===== config.mk =====
export PLATFORM = ihp-sg13g2
export DESIGN_NAME = dcache_miss_ctrl
export DESIGN_NICKNAME = d
export VERILOG_FILES = /design/src/rtl/dcache_miss_ctrl.sv
export SDC_FILE = /design/constraint.sdc
export NUM_CORES = 1
export LEC_CHECK = 0
export ABC_AREA = 1
export BUFFER_PORTS_ARGS = -buffer_cell sg13g2_buf_2
export CAP_MARGIN = 20
export CORE_ASPECT_RATIO = 1.25
export CORE_MARGIN = 35
export CORE_UTILIZATION = 36
export CTS_CLUSTER_SIZE = 7
export DETAILED_ROUTE_END_ITERATION = 8
export GPL_ROUTABILITY_DRIVEN = 0
export MAX_ROUTING_LAYER = Metal4
export SYNTH_ARGS = -nofsm -noshare
export SYNTH_HDL_FRONTEND = slang
export SYNTH_SLANG_ARGS = --single-unit

===== constraint.sdc =====
create_clock -name clk -period 2.7 [get_ports clk]
set_input_delay 0.135 -clock clk [delete_from_list [all_inputs] [get_ports clk]]
set_output_delay 0.135 -clock clk [all_outputs]
set_load 0.02 [all_outputs]

===== src/rtl/dcache_miss_ctrl.sv =====
`default_nettype none
// ============================================================================
// Module   : dcache_miss_ctrl
// Purpose  : Miss handler for the two-way D-cache. On a miss it optionally
//            drains the dirty victim line to memory, fetches the new line,
//            and writes it into the data array. The pipeline is stalled for
//            the whole sequence.
// Ports    : clk/rst            - clock, synchronous active-high reset
//            miss_req/miss_addr - miss request and address (sampled in IDLE)
//            victim_*           - way, dirty flag and tag of the LRU victim
//            stall_req          - pipeline stall
//            write_back/refresh - data-array read of victim / write of new line
//            refill_way/_index  - way and set being replaced
//            cacheline_old/new  - victim data in, fetched line out
//            wr_*               - write-back bus request/response
//            rd_*               - refill bus request/response
//            done               - one-cycle completion pulse to the tag stage
// Revision : 1.0 - initial release
// ============================================================================
module dcache_miss_ctrl #(
  parameter int LINE_W = 64,
  parameter int TAG_W  = 55,
  parameter int IDX_W  = 6
) (
  input  logic              clk,
  input  logic              rst,
  input  logic              miss_req,
  input  logic [63:0]       miss_addr,
  input  logic              victim_way,
  input  logic              victim_dirty,
  input  logic [TAG_W-1:0]  victim_tag,
  output logic              stall_req,
  output logic              write_back,
  output logic              refresh,
  output logic              refill_way,
  output logic [IDX_W-1:0]  refill_index,
  input  logic [LINE_W-1:0] cacheline_old,
  output logic [LINE_W-1:0] cacheline_new,
  output logic              wr_req,
  output logic [63:0]       wr_addr,
  output logic [LINE_W-1:0] wr_data,
  input  logic              wr_ready,
  input  logic              wr_done,
  output logic              rd_req,
  output logic [63:0]       rd_addr,
  input  logic              rd_ready,
  input  logic              rd_valid,
  input  logic [LINE_W-1:0] rd_data,
  output logic              done
);

  localparam logic [3:0] S_IDLE    = 4'd0;
  localparam logic [3:0] S_WB_RD   = 4'd1;
  localparam logic [3:0] S_WB_CAP  = 4'd2;
  localparam logic [3:0] S_WB_REQ  = 4'd3;
  localparam logic [3:0] S_WB_WAIT = 4'd4;
  localparam logic [3:0] S_RD_REQ  = 4'd5;
  localparam logic [3:0] S_RD_WAIT = 4'd6;
  localparam logic [3:0] S_REFILL  = 4'd7;
  localparam logic [3:0] S_DONE    = 4'd8;

  logic [3:0]        r_state;
  logic [3:0]        w_next;
  logic [63:3]       r_line_addr;   // line-aligned miss address
  logic              r_way;
  logic [TAG_W-1:0]  r_tag;
  logic [LINE_W-1:0] r_wr_data;
  logic [LINE_W-1:0] r_line_new;
  logic              w_accept;

  // Byte offset within the line is irrelevant to a whole-line refill.
  logic w_unused_addr_lsb;
  assign w_unused_addr_lsb = &{1'b0, miss_addr[2:0]};

  assign w_accept = (r_state == S_IDLE) && miss_req;

  always_comb begin
    w_next = r_state;
    case (r_state)
      S_IDLE:    if (miss_req) w_next = victim_dirty ? S_WB_RD : S_RD_REQ;
      S_WB_RD:   w_next = S_WB_CAP;
      S_WB_CAP:  w_next = S_WB_REQ;
      S_WB_REQ:  if (wr_ready) w_next = S_WB_WAIT;
      // Read is only issued once the write-back is acknowledged, so a refill
      // of the same line can never overtake the victim data.
      S_WB_WAIT: if (wr_done) w_next = S_RD_REQ;
      S_RD_REQ:  if (rd_ready) w_next = S_RD_WAIT;
      S_RD_WAIT: if (rd_valid) w_next = S_REFILL;
      S_REFILL:  w_next = S_DONE;
      S_DONE:    w_next = S_IDLE;
      default:   w_next = S_IDLE;
    endcase
  end

  always_ff @(posedge clk) begin
    if (rst) begin
      r_state     <= S_IDLE;
      r_line_addr <= '0;
      r_way       <= 1'b0;
      r_tag       <= '0;
      r_wr_data   <= '0;
      r_line_new  <= '0;
    end else begin
      r_state <= w_next;
      if (w_accept) begin
        r_line_addr <= miss_addr[63:3];
        r_way       <= victim_way;
        r_tag       <= victim_tag;
      end
      // Array read data arrives one cycle after write_back.
      if (r_state == S_WB_CAP) r_wr_data <= cacheline_old;
      if ((r_state == S_RD_WAIT) && rd_valid) r_line_new <= rd_data;
    end
  end

  // Only stall_req sees an input combinationally, so the pipeline freezes
  // in the same cycle the miss is detected.
  assign stall_req     = (r_state == S_IDLE) ? miss_req : 1'b1;
  assign write_back    = (r_state == S_WB_RD);
  assign refresh       = (r_state == S_REFILL);
  assign wr_req        = (r_state == S_WB_REQ);
  assign rd_req        = (r_state == S_RD_REQ);
  assign done          = (r_state == S_DONE);
  assign refill_way    = r_way;
  assign refill_index  = r_line_addr[IDX_W+2:3];
  assign wr_addr       = {r_tag, r_line_addr[IDX_W+2:3], 3'b000};
  assign rd_addr       = {r_line_addr, 3'b000};
  assign wr_data       = r_wr_data;
  assign cacheline_new = r_line_new;

endmodule
`default_nettype wire


==> results of run 1 <==
-- logic make-up (layout without fill, tap and decap cells) --
family,count (synthesis),after routing
and+or+nand+nor,38,38
buffers and inverters,356,1079
other,2,255
AOI/OAI and AO/OA,493,493
DFF,249,249
-- layout make-up --
cell class	count	area [µm²]	area share, %
Multi-Input combinational cell	531	4800	15.9
Tie cell	255	1850	6.15
Timing Repair Buffer	773	7790	25.9
Sequential cell	249	12200	40.6
Clock buffer	50	2050	6.82
Inverter	256	1390	4.63
-- critical path, stage by stage (launching register included) --
cell and delay, ns:
dfrbpq_1 0.21, nor2_2 0.14, nand2_2 0.08, nor2_2 0.11, buf_4 0.14, buf_1 0.09, buf_1 0.16, buf_1 0.16
buf_1 0.20, o21ai_1 0.12, a21oi_1 0.08
-- worst max path at each step --
stage	depth (start not counted)	end	from
after floorplan	9	r_state[2]$_SDFFE_PP0P_	r_state[3]$_SDFFE_PP0P_
after global placement	8	cacheline_new[62]$_SDFFE_PP0P_	r_state[2]$_SDFFE_PP0P_
after detailed placement	8	cacheline_new[10]$_SDFFE_PP0P_	r_state[2]$_SDFFE_PP0P_
after CTS	8	cacheline_new[10]$_SDFFE_PP0P_	r_state[2]$_SDFFE_PP0P_
after global routing	10	r_line_addr[49]$_SDFFE_PP0P_	r_state[2]$_SDFFE_PP0P_
final	10	r_line_addr[49]$_SDFFE_PP0P_	r_state[2]$_SDFFE_PP0P_
-- power breakdown --
part / switching, mW / internal, mW / total, mW
logic: 1.85 / 1.06 / 2.91
registers: 0.318 / 6.20 / 6.51
clock network: 1.14 / 2.41 / 3.56
-- state kept, by name, indices dropped and copies added, names as in the netlist --
| register | flops |
|---|---|
| refill_way | 1 |
| r_state | 4 |
| r_tag | 55 |
| wr_data | 64 |
| cacheline_new | 64 |
| r_line_addr | 61 |
-- cell usage in the layout (no fill, tap or decap), types with 4 or more instances in the layout --
cell type      Yosys  layout
tiehi              1     249
tielo              1       6
nand2_1            8       8
buf_2             32     518
dlygate4sd3_1      0     134
nand3_1            7       7
buf_1             49     118
buf_8              8      10
inv_1            256     256
dfrbpq_1         249     249
a21oi_1          247     247
o21ai_1          246     246
buf_16             0      40
nor2b_1            4       4
nor2_1             9       9
-- per-stage QoR --
step | cell area (µm²) | total power [mW]
6_report | 30100 | 13.0
5_1_grt | 30100 | 13.5
4_1_cts | 29900 | 13.0
3_5_place_dp | 25800 | 9.27
3_3_place_gp | 25800 | 9.21
2_1_floorplan | 21200 | 8.05
-- per-layer routing --
layer	global-route usage (%)	routed length (µm)
Metal2	19.6	30200
Metal3	16.8	34100
Metal4	0.00931	1260
Metal5	-	0
==> flow_summary_export.csv, run 1 <==
group,metric,value,unit
worst_setup_path,r2r-end,"r_line_addr[49]$_SDFFE_PP0P_",
clock_network,cts_tree,"done",
sta,relSlewSlack,86.4,%
floorplanning,core-area,52500,µm²
routing,vias,10700,
worst_setup_path,critPathArrivalTime,1.81,ns
clock_network,clock_sinks,249,
synthesis,synth_comb_area_leader,"compound AO/OA/AOI/OAI gates",
clock_network,cts_max_level,3,
grt,grt_pass1_vias,11200,
finish,final_util,57.3,%
sta,max_freq,0.613,GHz
synthesis,synth_seq_cells,249,
synthesis,synth-simple-area-share,1.67,%
worst_setup_path,reg2reg_depth,10,
grt,overflow,0,
sta,worst_pin_slew,0.340,ns
grt,grt_max_degree,9,
finish,drive_gt1_share,27.2,%
job,drv_cap,0,
finish,layout.nets,2367,
clock_network,clk_pin_slew_worst_paths,0.02,ns
synthesis,synthXorXnorAreaFrac,0,%
worst_setup_path,crit_fanout,8,
sta,hold_ws,0.0386,ns
sta,finalSetupViolCount,0,
floorplanning,row_count,67,
synthesis,yosys_warnings,1,
floorplanning,die_area,91500,µm²
routing,drt_iter0_drc,488,
sta,final_hold_viol_count,0,
placed_design,port_buffers,515,
worst_setup_path,worst_setup_path_start_kind,"flop",
synthesis,yosysUniqueCellTypes,20,
grt,antenna_found_initial,0,
worst_setup_path,worstPathRequired,2.88,ns
worst_setup_path,r2r_start,"r_state[2]$_SDFFE_PP0P_",
sta,drv_slew,0,
placed_design,place_hpwl,52.4,mm
synthesis,netlist.area_leader.share,62.9,%
floorplanning,n_tap_cell,0,
finish,diodes,0,
synthesis,synthCells,1138,
synthesis,synth.most_common_cell,"inv_1",
sta,fin_worst_skew,0.00623,ns
worst_hold_path,hold_end,"wr_data[45]$_SDFFE_PP0P_",
clock_network,insertion_delay,0.31,ns
routing,vias_per_cell,5.06,
worst_hold_path,hold_start,"cacheline_old[45]",
placed_design,pre_cts_slack,1.11,ns
synthesis,synth.area.mux_share,0,%
synthesis,synth_common_cells,"inv_1 (256), dfrbpq_1 (249), a21oi_1 (247)",
synthesis,synth.yosys.seq_area_share,62.9,%
sta,fin_tns_setup,0,ns
synthesis,synth_area_leader_cell,"dfrbpq_1",
finish,fin_cells,2114,
synthesis,synth-compound-area-share,23.1,%
clock_network,cts_buffer_depth,3,
clock_network,ctsResizeCount,0,
sta,finalCritPeriodShare,60.4,%
floorplanning,initial_core_util,36.9,%
clock_network,numCtsBuffers,45,
finish,synthToLayoutAreaGrowth,55.1,%
sta,drv_fanout,0,
routing,route.antenna.remaining_nets,0,
worst_setup_path,ff2ff_setup_slack,1.07,ns
routing,drt-pass1-iter-count,4,
pwr,ir_worst_vdd,6.01,mV
pwr,p_leak,1640,nW
clock_network,clockRootBuffer,"buf_8",
worst_hold_path,hold_depth,3,
routing,wl_per_cell,31.0,µm
floorplanning,die_w,278,µm
pwr,powerDensity,432,nW/µm²
synthesis,synthFlopType,"dfrbpq_1",
routing,drt_wl_total,65.6,mm
routing,drc,0,
synthesis,syn-mean-instance-area,17.0,µm²
floorplanning,ios,525,
placed_design,dp.cells,1930,
finish,num-fill-cells,2758,
worst_hold_path,hold_class,"input port to flop",
sta,min_period,1.63,ns
worst_setup_path,worstSetupPathType,"flop to flop",
worst_setup_path,cp-end-kind,"flop",
clock_network,postCtsSetupBuffers,0,
sta,setup_ws,1.07,ns
run_status,outcome,"finished clean",
synthesis,synth_area_leaders,"dfrbpq_1 (63%), a21oi_1 (12%), o21ai_1 (12%)",
floorplanning,die_y,330,µm
sta,rsz0062_at_grt,"no",
grt,grt_usage,12.5,%
clock_network,holdBufCountCts,122,
synthesis,synth_area,19400,µm²
grt,grt_pass1_wl,90.8,mm
(Power assumes the default switching activity.)
==> run 2: changes to the inputs <==
clock period = 1.6 ns   (was 2.7 ns; I/O delays follow)
==> flow_summary_export.csv, run 2 (synthesis results as in run 1) <==
group,metric,value,unit
placed_design,place_hpwl,52.5,mm
sta,drv_slew,0,
run_status,outcome,"finished clean",
floorplanning,die_w,278,µm
clock_network,ctsResizeCount,0,
routing,drc,0,
routing,drt_wl_total,71.1,mm
pwr,p_leak,1580,nW
worst_setup_path,r2r-end,"r_line_addr[45]$_SDFFE_PP0P_",
pwr,powerDensity,695,nW/µm²
clock_network,numCtsBuffers,45,
worst_setup_path,worstPathRequired,1.77,ns
sta,max_freq,0.705,GHz
worst_hold_path,hold_depth,4,
routing,drt-pass1-iter-count,4,
worst_setup_path,reg2reg_depth,8,
placed_design,dp.cells,1952,
floorplanning,core-area,52500,µm²
routing,wl_per_cell,31.6,µm
finish,layout.nets,2501,
floorplanning,row_count,67,
sta,min_period,1.42,ns
sta,rsz0062_at_grt,"no",
sta,finalSetupViolCount,0,
floorplanning,die_area,91500,µm²
finish,drive_gt1_share,26.2,%
finish,final_cell_mix,"buf_2 (530), inv_1 (256), dfrbpq_1 (249), tiehi (249), a21oi_1 (247)",
finish,layout.cells.most_common,"buf_2",
clock_network,insertion_delay,0.31,ns
grt,overflow,0,
routing,vias_per_cell,5.15,
clock_network,cts_max_level,3,
pwr,p_total,22.3,mW
sta,drv_fanout,0,
routing,drt_iter0_drc,614,
clock_network,clockRootBuffer,"buf_8",
grt,grt_max_degree,9,
pwr,ir_worst_vdd,6.31,mV
clock_network,clk_pin_slew_worst_paths,0.03,ns
worst_setup_path,critPathArrivalTime,1.59,ns
routing,route.antenna.remaining_nets,0,
worst_hold_path,hold_start,"rd_valid",
floorplanning,ios,525,
clock_network,cts_buffer_depth,3,
sta,fin_worst_skew,0.00776,ns
sta,finalCritPeriodShare,88.6,%
worst_setup_path,worst_setup_path_start_kind,"flop",
finish,diodes,0,
grt,antenna_found_initial,0,
floorplanning,n_tap_cell,0,
sta,fin_tns_setup,0,ns
clock_network,clock_sinks,249,
sta,relSlewSlack,92.2,%
finish,fin_cells,2248,
worst_setup_path,cp-end-kind,"flop",
floorplanning,initial_core_util,36.9,%
sta,final_hold_viol_count,0,
clock_network,cts_tree,"done",
grt,grt_pass1_vias,12200,
worst_setup_path,r2r_start,"r_state[2]$_SDFFE_PP0P_",
worst_setup_path,ff2ff_setup_slack,0.18,ns
worst_setup_path,worstSetupPathType,"flop to flop",
worst_hold_path,hold_class,"input port to flop",
worst_hold_path,hold_end,"cacheline_new[61]$_SDFFE_PP0P_",
grt,grt_pass1_wl,99.6,mm
routing,vias,11600,
grt,grt_usage,13.6,%
placed_design,port_buffers,515,
finish,synthToLayoutAreaGrowth,65.6,%
worst_setup_path,crit_fanout,8,
sta,worst_pin_slew,0.197,ns
job,drv_cap,0,
floorplanning,die_y,330,µm
## run 2: cell types whose count changed in the layout (fill, tap and decap cells not counted)
cell           change
buf_4              -1
buf_8              +3
buf_1              +8
dlygate4sd3_1    +112
buf_2             +12
## run 2: cell type report
| type | instances | area (µm²) |
|---|---|---|
| fill | 2492 | 20400 |
| sequential | 249 | 12200 |
| timing repair buffer | 907 | 9840 |
| multi-input combinational | 531 | 4800 |
| clock buffer | 50 | 2050 |
| tie | 255 | 1850 |
| inverter | 256 | 1390 |
## run 2: power by group
part / internal [mW] / switching, mW
clock: 4.07 / 1.96
sequential: 10.5 / 0.553
combinational: 2.02 / 3.27
total: 16.5 / 5.78
## run 2: worst max-delay path: stages, from the launching register on
cell,delay [ns]
dfrbpq_1,0.21
nor2_2,0.15
nand2_2,0.08
nor2_2,0.10
buf_8,0.11
buf_1,0.16
buf_1,0.23
o21ai_1,0.13
a21oi_1,0.11
## run 2: metrics by stage
stage / instance area, µm² / setup slack, ns / hold slack (ns) / utilization, %
final: 32100 / 0.182 / 0.101 / 61.2
after global routing: 32100 / 0.0968 / 0.0848 / 61.2
after CTS: 32100 / 0.295 / 0.0779 / 61.2
after detailed placement: 26100 / 0.312 / 0.234 / 49.6
after global placement: 26100 / 0.346 / 0.233 / 49.6
after floorplan: 21200 / 0.643 / 0.136 / -
## run 2: worst max path at each step
stage,start,to,slack (ns)
after detailed placement,r_state[2]$_SDFFE_PP0P_,cacheline_new[56]$_SDFFE_PP0P_,0.31
after floorplan,r_state[3]$_SDFFE_PP0P_,r_state[2]$_SDFFE_PP0P_,0.64
after global placement,r_state[2]$_SDFFE_PP0P_,r_tag[5]$_SDFFE_PP0P_,0.35
final,r_state[2]$_SDFFE_PP0P_,r_line_addr[45]$_SDFFE_PP0P_,0.18
after global routing,r_state[2]$_SDFFE_PP0P_,r_line_addr[45]$_SDFFE_PP0P_,0.1
after CTS,r_state[2]$_SDFFE_PP0P_,cacheline_new[56]$_SDFFE_PP0P_,0.29
## run 2: per-layer routing
| metal | vias up | global-route usage, % | wire (µm) |
|---|---|---|---|
| Metal1 | 5815 | - | - |
| Metal2 | 5472 | 21.5 | 32800 |
| Metal3 | 286 | 17.8 | 36100 |
| Metal4 | 0 | 0.401 | 2120 |
| Metal5 | - | - | 0 |
## run 2: repair_timing
item,4_1_cts,5_1_grt
hold buffers,246,0
hold endpoints to repair,247,0
setup buffers,0,0
